### src/rtl/wb_cfg_master.sv
// ---------------------------------------------------------------------------
// wb_cfg_master
//   Wishbone classic single-transfer bus master for the MAC register port.
//   It accepts one command (read/write, word address, byte selects, data),
//   runs exactly one Wishbone cycle, and returns one response (read data,
//   error flag, timeout flag) before it accepts the next command.
//
// Ports
//   wb_clk_i, wb_rst_i          bus clock, asynchronous active-low reset
//   cmd_valid_i / cmd_ready_o   command handshake
//   cmd_we_i, cmd_adr_i,
//   cmd_sel_i, cmd_dat_i        command payload (word address, byte selects)
//   rsp_valid_o / rsp_ready_i   response handshake
//   rsp_dat_o, rsp_err_o,
//   rsp_timeout_o               response payload
//   m_wb_*                      Wishbone master pins (cyc always equals stb)
//   busy_o                      high whenever a command is in flight
// ---------------------------------------------------------------------------
module wb_cfg_master #(
  parameter int TIMEOUT_CYC = 64
) (
  input  logic        wb_clk_i,
  input  logic        wb_rst_i,
  input  logic        cmd_valid_i,
  output logic        cmd_ready_o,
  input  logic        cmd_we_i,
  input  logic [9:0]  cmd_adr_i,
  input  logic [3:0]  cmd_sel_i,
  input  logic [31:0] cmd_dat_i,
  output logic        rsp_valid_o,
  input  logic        rsp_ready_i,
  output logic [31:0] rsp_dat_o,
  output logic        rsp_err_o,
  output logic        rsp_timeout_o,
  output logic [11:2] m_wb_adr_o,
  output logic [31:0] m_wb_dat_o,
  output logic [3:0]  m_wb_sel_o,
  output logic        m_wb_we_o,
  output logic        m_wb_cyc_o,
  output logic        m_wb_stb_o,
  input  logic [31:0] m_wb_dat_i,
  input  logic        m_wb_ack_i,
  input  logic        m_wb_err_i,
  output logic        busy_o
);

  localparam int TO_W  = $clog2(TIMEOUT_CYC + 1);
  // Keep the counter at least one bit wide so a disabled timeout still elaborates.
  localparam int CNT_W = (TO_W < 1) ? 1 : TO_W;
  localparam logic [CNT_W-1:0] CNT_LAST = (TIMEOUT_CYC == 0) ? '0 : CNT_W'(TIMEOUT_CYC - 1);
  localparam logic TO_EN = (TIMEOUT_CYC != 0);

  typedef enum logic [1:0] {
    S_IDLE = 2'd0,
    S_BUS  = 2'd1,
    S_RESP = 2'd2
  } state_e;

  state_e           state_q, state_d;
  logic [CNT_W-1:0] cnt_q, cnt_d;
  logic             ready_q, ready_d;
  logic             busy_q, busy_d;
  logic             stb_q, stb_d;
  logic [9:0]       adr_q, adr_d;
  logic [31:0]      wdat_q, wdat_d;
  logic [3:0]       sel_q, sel_d;
  logic             we_q, we_d;
  logic             rvalid_q, rvalid_d;
  logic [31:0]      rdat_q, rdat_d;
  logic             rerr_q, rerr_d;
  logic             rto_q, rto_d;
  logic             term_s;

  // Next-state and next-output logic for the IDLE -> BUS -> RESP cycle.
  always_comb begin
    state_d  = state_q;
    cnt_d    = cnt_q;
    stb_d    = stb_q;
    adr_d    = adr_q;
    wdat_d   = wdat_q;
    sel_d    = sel_q;
    we_d     = we_q;
    rvalid_d = rvalid_q;
    rdat_d   = rdat_q;
    rerr_d   = rerr_q;
    rto_d    = rto_q;
    term_s   = 1'b0;

    case (state_q)
      S_IDLE: begin
        if (cmd_valid_i && ready_q) begin
          state_d = S_BUS;
          cnt_d   = '0;
          stb_d   = 1'b1;
          adr_d   = cmd_adr_i;
          sel_d   = cmd_sel_i;
          we_d    = cmd_we_i;
          wdat_d  = cmd_we_i ? cmd_dat_i : 32'h0000_0000;
        end else begin
          state_d = S_IDLE;
        end
      end

      S_BUS: begin
        // Priority: err beats ack, and either beats the timeout on the same edge.
        if (m_wb_err_i) begin
          term_s = 1'b1;
          rdat_d = 32'h0000_0000;
          rerr_d = 1'b1;
          rto_d  = 1'b0;
        end else if (m_wb_ack_i) begin
          term_s = 1'b1;
          rdat_d = we_q ? 32'h0000_0000 : m_wb_dat_i;
          rerr_d = 1'b0;
          rto_d  = 1'b0;
        end else if (TO_EN && (cnt_q == CNT_LAST)) begin
          term_s = 1'b1;
          rdat_d = 32'h0000_0000;
          rerr_d = 1'b1;
          rto_d  = 1'b1;
        end else begin
          cnt_d = cnt_q + CNT_W'(1);
        end

        if (term_s) begin
          state_d  = S_RESP;
          stb_d    = 1'b0;
          adr_d    = 10'h000;
          wdat_d   = 32'h0000_0000;
          sel_d    = 4'h0;
          we_d     = 1'b0;
          rvalid_d = 1'b1;
        end else begin
          state_d = S_BUS;
        end
      end

      S_RESP: begin
        if (rsp_ready_i) begin
          state_d  = S_IDLE;
          rvalid_d = 1'b0;
          rdat_d   = 32'h0000_0000;
          rerr_d   = 1'b0;
          rto_d    = 1'b0;
        end else begin
          state_d = S_RESP;
        end
      end

      default: begin
        state_d  = S_IDLE;
        stb_d    = 1'b0;
        rvalid_d = 1'b0;
      end
    endcase

    // Ready/busy are registered copies of the next state so they stay glitch-free.
    ready_d = (state_d == S_IDLE);
    busy_d  = (state_d != S_IDLE);
  end

  // State, counter and all registered outputs.
  always_ff @(posedge wb_clk_i or negedge wb_rst_i) begin
    if (!wb_rst_i) begin
      state_q  <= S_IDLE;
      cnt_q    <= '0;
      ready_q  <= 1'b0;
      busy_q   <= 1'b0;
      stb_q    <= 1'b0;
      adr_q    <= 10'h000;
      wdat_q   <= 32'h0000_0000;
      sel_q    <= 4'h0;
      we_q     <= 1'b0;
      rvalid_q <= 1'b0;
      rdat_q   <= 32'h0000_0000;
      rerr_q   <= 1'b0;
      rto_q    <= 1'b0;
    end else begin
      state_q  <= state_d;
      cnt_q    <= cnt_d;
      ready_q  <= ready_d;
      busy_q   <= busy_d;
      stb_q    <= stb_d;
      adr_q    <= adr_d;
      wdat_q   <= wdat_d;
      sel_q    <= sel_d;
      we_q     <= we_d;
      rvalid_q <= rvalid_d;
      rdat_q   <= rdat_d;
      rerr_q   <= rerr_d;
      rto_q    <= rto_d;
    end
  end

  assign cmd_ready_o   = ready_q;
  assign busy_o        = busy_q;
  assign m_wb_cyc_o    = stb_q;
  assign m_wb_stb_o    = stb_q;
  assign m_wb_adr_o    = adr_q;
  assign m_wb_dat_o    = wdat_q;
  assign m_wb_sel_o    = sel_q;
  assign m_wb_we_o     = we_q;
  assign rsp_valid_o   = rvalid_q;
  assign rsp_dat_o     = rdat_q;
  assign rsp_err_o     = rerr_q;
  assign rsp_timeout_o = rto_q;

endmodule

### config.mk
export PLATFORM = ihp-sg13g2
export DESIGN_NAME = wb_cfg_master
export DESIGN_NICKNAME = d
export VERILOG_FILES = /design/src/rtl/wb_cfg_master.sv
export SDC_FILE = /design/constraint.sdc
export NUM_CORES = 1
export LEC_CHECK = 0
export BUFFER_PORTS_ARGS = -buffer_cell sg13g2_buf_2
export CORE_UTILIZATION = 53
export CTS_CLUSTER_DIAMETER = 150
export CTS_CLUSTER_SIZE = 6
export DETAILED_ROUTE_END_ITERATION = 6
export PLACE_DENSITY = 0.85
export SETUP_SLACK_MARGIN = 0.15
export SLEW_MARGIN = 25
export SYNTH_ARGS = -nofsm -noshare
export SYNTH_HDL_FRONTEND = slang
export SYNTH_SLANG_ARGS = --single-unit
### constraint.sdc
create_clock -name wb_clk_i -period 3.3 [get_ports wb_clk_i]
set_clock_uncertainty 0.1 [all_clocks]
set_input_delay 0.495 -clock wb_clk_i [delete_from_list [all_inputs] [get_ports wb_clk_i]]
set_output_delay 0.495 -clock wb_clk_i [all_outputs]
set_load 0.01 [all_outputs]
==> results of run 1 <==
sequential cells by signal (all words and copies together) (netlist names), 2 cells and up:
name / flops
rsp_dat_o: 32
m_wb_sel_o: 4
m_wb_dat_o: 32
cnt_q: 7
m_wb_adr_o: 10
state_q: 2
through the flow:
step	util, %	setup WS, ns
after detailed placement	66.8	1.20
after floorplan	-	1.93
after CTS	69.8	1.35
after global placement	66.8	1.32
after global routing	69.8	1.18
final	69.8	1.37
worst register-to-register path, delay by kind of cell, from the launching register on:
kind,cells,stage delay (ns)
buf+inv,2,0.37
simple gates,1,0.22
compound gates,3,0.90
flops,1,0.24
worst paths after layout:
check,from,endpoint,slack [ns],cells after the start
worst max register to register,cnt_q[0],rsp_dat_o[22],1.37,6
worst max-delay path,cnt_q[0],rsp_dat_o[22],1.37,6
min in group asynchronous,wb_rst_i,rsp_dat_o[2],0.28,1
worst min-delay path,cnt_q[6],cnt_q[6],0.18,1
max in group asynchronous,wb_rst_i,m_wb_adr_o[3],2.05,4
worst min register to register,cnt_q[6],cnt_q[6],0.18,1
placed cells by master (no fill, tap or decap):
cell / Yosys / routed
nor2b_2: 1 / 1
buf_4: 4 / 1
buf_8: 5 / 16
nor3_2: 1 / 1
dfrbpq_1: 94 / 94
nor2_1: 3 / 3
a21o_1: 66 / 66
and4_1: 2 / 2
a221oi_1: 2 / 2
o21ai_1: 19 / 19
a21oi_1: 2 / 2
nand4_1: 1 / 1
and2_1: 70 / 70
buf_2: 3 / 170
nand3b_1: 3 / 3
or3_1: 1 / 1
nor2b_1: 2 / 2
a22oi_1: 6 / 6
a21oi_2: 1 / 1
inv_1: 9 / 11
mux2_1: 2 / 2
nand2b_1: 4 / 4
or2_1: 2 / 2
or4_1: 2 / 2
nand3_1: 8 / 8
buf_1: 10 / 39
nand2_1: 32 / 32
cell families after synthesis:
group,after synthesis
compound gates,96
buf+inv,31
flops,94
mux,2
simple gates,132
layout make-up:
| type | count | area (sq um) |
|---|---|---|
| Clock buffer | 17 | 392 |
| Clock inverter | 2 | 10.9 |
| Fill cell | 612 | 3990 |
| Inverter | 9 | 49.0 |
| Multi-Input combinational cell | 230 | 2360 |
| Sequential cell | 94 | 4600 |
| Timing Repair Buffer | 209 | 1830 |
report_power, final:
| group | switching [mW] | internal, mW |
|---|---|---|
| Sequential | 0.190 | 2.27 |
| Clock | 0.264 | 0.367 |
| Combinational | 0.539 | 0.525 |
| Total | 0.993 | 3.17 |
metal layers:
| layer | track usage [%] | routed length (microns) | part of all wire [%] |
|---|---|---|---|
| Metal5 | 0 | 0 | 0 |
| Metal3 | 14.7 | 7170 | 48 |
| Metal2 | 20.7 | 7600 | 51 |
| Metal4 | 0 | 96 | 0.65 |
cells in the mapped netlist:
library cell | instances | share of area (%)
a21o_1 | 66 | 12
a21oi_1 | 2 | 0.25
a21oi_2 | 1 | 0.20
a221oi_1 | 2 | 0.40
a22oi_1 | 6 | 0.89
and2_1 | 70 | 8.7
and4_1 | 2 | 0.40
buf_1 | 10 | 1.0
buf_2 | 3 | 0.37
buf_4 | 4 | 0.80
buf_8 | 5 | 1.6
dfrbpq_1 | 94 | 63
inv_1 | 9 | 0.67
mux2_1 | 2 | 0.50
nand2_1 | 32 | 3.2
nand2b_1 | 4 | 0.50
nand3_1 | 8 | 1.0
nand3b_1 | 3 | 0.52
nand4_1 | 1 | 0.15
nor2_1 | 3 | 0.30
nor2b_1 | 2 | 0.25
nor2b_2 | 1 | 0.17
nor3_2 | 1 | 0.22
o21ai_1 | 19 | 2.4
or2_1 | 2 | 0.25
or3_1 | 1 | 0.17
or4_1 | 2 | 0.40
==> impl_metrics.ini, run 1 <==
[setup_path]
path_buf_inv = 2
worstSetupEndpointType = flop
arrival_ns = 2.05
cpMaxStageDelayCell = o21ai_1
cpLargestDelayFamily = compound AO/OA/AOI/OAI gates
path_class = reg2reg
start_kind = flop
required_ns = 3.42
crit_path_max_incr_delay_ns = 0.38
path_max_fanout = 8
cpMostUsedCell = buf_1
worstPathCellList = nand4_1, o21ai_1, a22oi_1, buf_1, buf_1, a21o_1

[routing]
drt-initial-drc-count = 159
vias_per_cell = 5.68
vias = 3186
drt-total-wl_mm = 14.9
detail-route-antenna-nets = 0
post_drt_wl_per_cell_microns = 26.5
firstDrtPassIters = 4
drc = 0

[logic_synthesis]
synth-seq-cells = 94
synth_area_sq_um = 7290
synth_comb_area_leader = simple AND/OR/NAND/NOR gates
synth_seq_area_share_pct = 63.2
muxShareOfSynthArea_pct = 0.498
yosys.area_share.xor_xnor_pct = 0
yosys.cell_types.count = 27
yosys.area_share.simple_pct = 16.2
syn_avg_cell_area_sq_um = 20.5
syn_nets = 440
syn_inst = 355
yosys_warnings = 1
synth_compound_area_share_pct = 15.6

[power]
power.static_leakage_nw = 316
power_density_nw_per_um2 = 450
power.total_mw = 4.16
ir_worst_vdd_mv = 8.06

[clocking]
insertion_delay_ns = 0.33
postCtsSetupBuffers = 0
cts_buffers = 17
clkTransAtPathRegs_ns = 0.04
clockBufferDepth = 2
cts_sinks = 94
cts_max_level = 4
cts_root_buffer = buf_4
ctsResizeCount = 0
cts_tree = built
postCtsHoldBufs = 0

[global_route]
grt_max_degree = 17
gr-usage-all-layers_pct = 8.67
antenna_found_initial = 0
grt_overflow = 0
grt_pass1_vias = 3405
grt_pass1_wl_mm = 22.9

[sta]
finalSetupViolations = 0
worst_pin_slew_ns = 0.382
slew_headroom_pct = 84.8
post-route-period-util_pct = 58.6
worst_hold_slack_ns = 0.176
rsz0062_at_grt = false
finalHoldViolations = 0
min_period_ns = 1.93
fanout_violations = 1
max_freq_ghz = 0.517
fin_setup_tns_ns = 0
drv_slew = 0

[worst_hold_path]
hp-class = reg2reg

[floorplanning]
row_count = 30
dieArea_sq_um = 23200
io_pins = 171
core_area_sq_um = 13200
taps = 0
die_y_microns = 152
initial_core_util_pct = 55.1
dieWidth_microns = 152

[final_layout]
n_antenna_cell = 0
finalNetCount = 646
syn_to_final_growth_pct = 26.8
stdcell_count = 561
stdcell_area_sq_um = 9240
drive_gt1_share_pct = 33.9

[place]
place_area_sq_um = 8840
dp.cells = 542
hpwl_mm = 12.2
globalplace.congestion = 0.590
io_buffer_count = 170

[status]
violations = max-fanout violations
status = complete, but fails checks

[run]
drv_cap = 0
Note: power is estimated with default switching activity, not from simulation.
==> inputs of run 2 (changes only) <==
Settings changed: CORE_UTILIZATION 53 to 45, PLACE_DENSITY 0.85 to 0.76.
Clock period 3.3 ns to 1.7 ns, I/O delays scaled along.
==> impl_metrics.ini, run 2 (synthesis results as in run 1) <==
[status]
status = complete, but fails checks
violations = max-fanout violations

[setup_path]
crit_path_max_incr_delay_ns = 0.23
cpLargestDelayFamily = compound AO/OA/AOI/OAI gates
r2r-end = m_wb_dat_o[19]
critPathLaunch = cnt_q[2]
reg2regPathDepth = 6
worstPathCellList = nand4_1, o21ai_1, buf_2, a21oi_2, buf_2, a21o_1
timing.rr.start = cnt_q[2]
cp-endpoint = m_wb_dat_o[19]
path_buf_inv = 2
cp_num_cells = 6
rrSetupSlack_ns = 0.25
start_kind = flop
cpMaxStageDelayCell = dfrbpq_1
path_class = reg2reg
cpMostUsedCell = buf_2
required_ns = 1.81
worstSetupEndpointType = flop
path_max_fanout = 8
arrival_ns = 1.56

[final_layout]
multiInputGateArea_sq_um = 2360
drive_gt1_share_pct = 34.5
regArea_sq_um = 4600
num-fill-cells = 816
stdcell_count = 583
layout_common_cells = 181 x buf_2, 94 x dfrbpq_1, 70 x and2_1
finalNetCount = 668
n_antenna_cell = 0
layout_commonest_cell = buf_2
syn_to_final_growth_pct = 30.9
stdcell_area_sq_um = 9540

[floorplanning]
io_pins = 171
taps = 0
dieArea_sq_um = 26300
row_count = 33
die_y_microns = 162
core_area_sq_um = 15800
dieWidth_microns = 162
initial_core_util_pct = 46.1

[global_route]
grt_pass1_wl_mm = 24.3
gr-usage-all-layers_pct = 8.10
grt_overflow = 0
antenna_found_initial = 0
grt_max_degree = 17
grt_pass1_vias = 3613

[sta]
worst_pin_slew_ns = 0.292
fin_setup_tns_ns = 0
max_freq_ghz = 0.689
fanout_violations = 1
min_period_ns = 1.45
slew_headroom_pct = 88.3
worst_hold_slack_ns = 0.0194
finalHoldViolations = 0
rsz0062_at_grt = false
finalSetupViolations = 0
layout_setup_ws_ns = 0.250
post-route-period-util_pct = 85.3
drv_slew = 0

[place]
hpwl_mm = 12.6
io_buffer_count = 170
dp.cells = 548
globalplace.congestion = 0.583
place_area_sq_um = 8890
dp_slack_ns = 0.103

[routing]
drt-total-wl_mm = 15.8
wl_metal3_mm = 7.58
wl_metal2_mm = 7.92
firstDrtPassIters = 4
vias = 3279
drc = 0
detail-route-antenna-nets = 0
drt-initial-drc-count = 180
post_drt_wl_per_cell_microns = 27.1
metal4_length_microns = 286
vias_per_cell = 5.62

[power]
power.static_leakage_nw = 456
ir_worst_vdd_mv = 9.56
power_density_nw_per_um2 = 853

[clocking]
clockBufferDepth = 2
insertion_delay_ns = 0.33
cts_tree = built
clkTransAtPathRegs_ns = 0.03
cts_sinks = 94
cts_root_buffer = buf_4
cts_buffers = 17
cts_max_level = 4

[run]
drv_cap = 0

[worst_hold_path]
hp-class = in2reg
run 2: changes by cell type in the layout (fill, tap and decap cells not counted), sizes merged:
cell	change
dlygate4sd3	+13
buf	+9
run 2: routing by layer:
layer	track usage, %	part of all wire, %
Metal3	13.8	48
Metal5	0	0
Metal4	0.138	1.8
Metal2	19.0	50
run 2: area by class of cell:
cell class              instances  share of cell area [%]
clock buffers                  17                    4.11
clock inverters                 2                   0.114
inverters                       9                   0.514
multi-input cells             230                    24.7
flip-flops and latches         94                    48.3
repair buffers                231                    22.3
run 2: repair_timing:
item                       CTS  global route
setup endpoints to repair   39            68
hold endpoints to repair    13             0
pin swaps                    1             2
setup buffers                2             1
gates resized for setup      0             7
cloned                       0             0
hold buffers                13             0
run 2: worst reg2reg max path: cells and delay by family (launching register included):
kind	cells	stage delay (ns)
AOI/OAI and AO/OA	3	0.48
buffers and inverters	2	0.31
DFF	1	0.23
and+or+nand+nor	1	0.22
run 2: power by group:
part	internal [mW]	switching (mW)
Sequential	4.41	0.372
Combinational	1.06	1.05
Clock	0.712	0.526
run 2: worst min-delay path by stage:
| stage | slack [ns] | to | cells past startpoint | startpoint |
|---|---|---|---|---|
| 5_1_grt | 0.01 | m_wb_adr_o[10] | 3 | cmd_adr_i[8] |
| 4_1_cts | 0.02 | m_wb_adr_o[10] | 3 | cmd_adr_i[8] |
| 3_5_place_dp | 0.17 | cnt_q[6] | 1 | cnt_q[6] |
| 6_report | 0.02 | m_wb_adr_o[10] | 3 | cmd_adr_i[8] |
| 3_3_place_gp | 0.16 | cnt_q[6] | 1 | cnt_q[6] |
| 2_1_floorplan | 0.15 | cnt_q[6] | 1 | cnt_q[6] |
run 2: stage by stage:
stage / power, mW / util [%]
3_5_place_dp: 6.92 / 56.2
3_3_place_gp: 6.85 / 56.2
6_report: 8.13 / 60.3
5_1_grt: 8.56 / 60.3
4_1_cts: 8.18 / 60.2
2_1_floorplan: 5.90 / -
==> inputs of run 3 (changes only) <==
Settings changed: CORE_UTILIZATION 45 to 50, PLACE_DENSITY 0.76 to 0.8.
Clock period 1.7 ns to 1.5 ns, I/O delays scaled along.
==> impl_metrics.ini, run 3 (synthesis results as in run 1) <==
[sta]
finalSetupViolations = 0
rsz0062_at_grt = false
worst_pin_slew_ns = 0.285
drv_slew = 0
min_period_ns = 1.27
post-route-period-util_pct = 84.6
fanout_violations = 1
fin_setup_tns_ns = 0
finalHoldViolations = 0
max_freq_ghz = 0.788
worst_hold_slack_ns = 0.0152
slew_headroom_pct = 88.6

[floorplanning]
io_pins = 171
core_area_sq_um = 14100
taps = 0
die_y_microns = 156
row_count = 31
dieArea_sq_um = 24200
initial_core_util_pct = 51.8
dieWidth_microns = 156

[global_route]
gr-usage-all-layers_pct = 9.30
gr-usage-metal4_pct = 0
grt_max_degree = 17
grt_pass1_vias = 3739
grt_overflow = 0
grt_pass1_wl_mm = 25.5
grt_util_metal2_pct = 22.4
grt_util_metal3_pct = 15.5
antenna_found_initial = 0
grt-busiest-layer = Metal2

[place]
dp.cells = 553
hpwl_mm = 13.0
io_buffer_count = 170
globalplace.congestion = 0.600
place_area_sq_um = 8980

[clocking]
cts_max_level = 4
cts_root_buffer = buf_4
cts_buffers = 17
cts_sinks = 94
clockBufferDepth = 2
clkTransAtPathRegs_ns = 0.04
insertion_delay_ns = 0.33
cts_tree = built

[final_layout]
layout_commonest_cell = buf_2
drive_gt1_share_pct = 33.2
stdcell_area_sq_um = 10400
n_antenna_cell = 0
syn_to_final_growth_pct = 43.1
layout_common_cells = 181 x buf_2, 91 x dfrbpq_1, 69 x and2_1
finalNetCount = 730
stdcell_count = 645

[setup_path]
reg2regPathDepth = 7
path_class = reg2reg
crit_path_max_incr_delay_ns = 0.22
timing.rr.start = cnt_q[4]
cpMaxStageDelayCell = dfrbpq_1
start_kind = flop
required_ns = 1.62
rrSetupSlack_ns = 0.23
arrival_ns = 1.39
cpLargestDelayFamily = compound AO/OA/AOI/OAI gates
worstPathCellList = nand3b_1, o21ai_1, buf_2, a21oi_2, buf_8, buf_4, a21o_1
worstSetupEndpointType = flop
path_buf_inv = 3
path_max_fanout = 8
r2r-end = m_wb_dat_o[11]

[run]
drv_cap = 0

[power]
power.static_leakage_nw = 320
ir_worst_vdd_mv = 15.6
power_density_nw_per_um2 = 913
power.total_mw = 9.52

[routing]
vias = 3519
drt-initial-drc-count = 187
post_drt_wl_per_cell_microns = 26.8
drc = 0
vias_per_cell = 5.46
firstDrtPassIters = 4
drt-total-wl_mm = 17.3
metal4_length_microns = 364
detail-route-antenna-nets = 0
wl_metal2_mm = 8.86
wl_metal3_mm = 8.09

[status]
status = complete, but fails checks
violations = max-fanout violations

[worst_hold_path]
hp-class = in2reg
min_path_cells = 3
hold_start = m_wb_dat_i[4]
hold_end = rsp_dat_o[4]
## run 3: worst max path at each step
stage / slack [ns] / startpoint / cells past startpoint / end
6_report: 0.23 / cnt_q[4] / 7 / m_wb_dat_o[11]
5_1_grt: 0.14 / cnt_q[2] / 6 / cnt_q[0]
4_1_cts: 0.15 / cnt_q[2] / 7 / m_wb_dat_o[9]
3_5_place_dp: 0.05 / m_wb_ack_i / 7 / rsp_dat_o[26]
3_3_place_gp: 0.09 / m_wb_ack_i / 7 / rsp_dat_o[28]
2_1_floorplan: 0.28 / cnt_q[0] / 7 / rsp_dat_o[0]
## run 3: layout make-up
cell class / count / area (sq um)
clock inverters: 2 / 10.9
flip-flops and latches: 94 / 4610
clock buffers: 17 / 392
inverters: 9 / 49.0
multi-input cells: 230 / 2370
repair buffers: 293 / 3000
fillers: 579 / 3630
## run 3: what timing repair did
action | 4_1_cts | 5_1_grt
setup buffers | 5 | 17
endpoints found under the setup margin | 37 | 82
resized for setup | 2 | 10
hold buffers | 34 | 17
hold endpoints to repair | 34 | 17
pin swaps | 0 | 8
## run 3: report_power, final
| group | total, mW | switching (mW) | internal, mW |
|---|---|---|---|
| registers | 5.43 | 0.420 | 5.01 |
| clock network | 1.39 | 0.580 | 0.808 |
| logic | 2.70 | 1.30 | 1.40 |
## run 3: tightest hold or removal path, stage by stage
cell	delay, ns
buf_2	0.06
and2_1	0.06
a21o_1	0.07
## run 3: metal layers
metal / vias to the layer above / share of wire (%)
Metal2: 1608 / 51
Metal5: - / 0
Metal1: 1854 / -
Metal4: 0 / 2.1
Metal3: 57 / 47
## run 3: stage by stage
| step | worst slack, ns | util, % |
|---|---|---|
| global route | 0.137 | 74.2 |
| finish | 0.231 | 74.2 |
| CTS | 0.154 | 71.0 |
| global placement | 0.0881 | 63.9 |
| floorplan | 0.279 | - |
| detailed placement | 0.0518 | 63.9 |
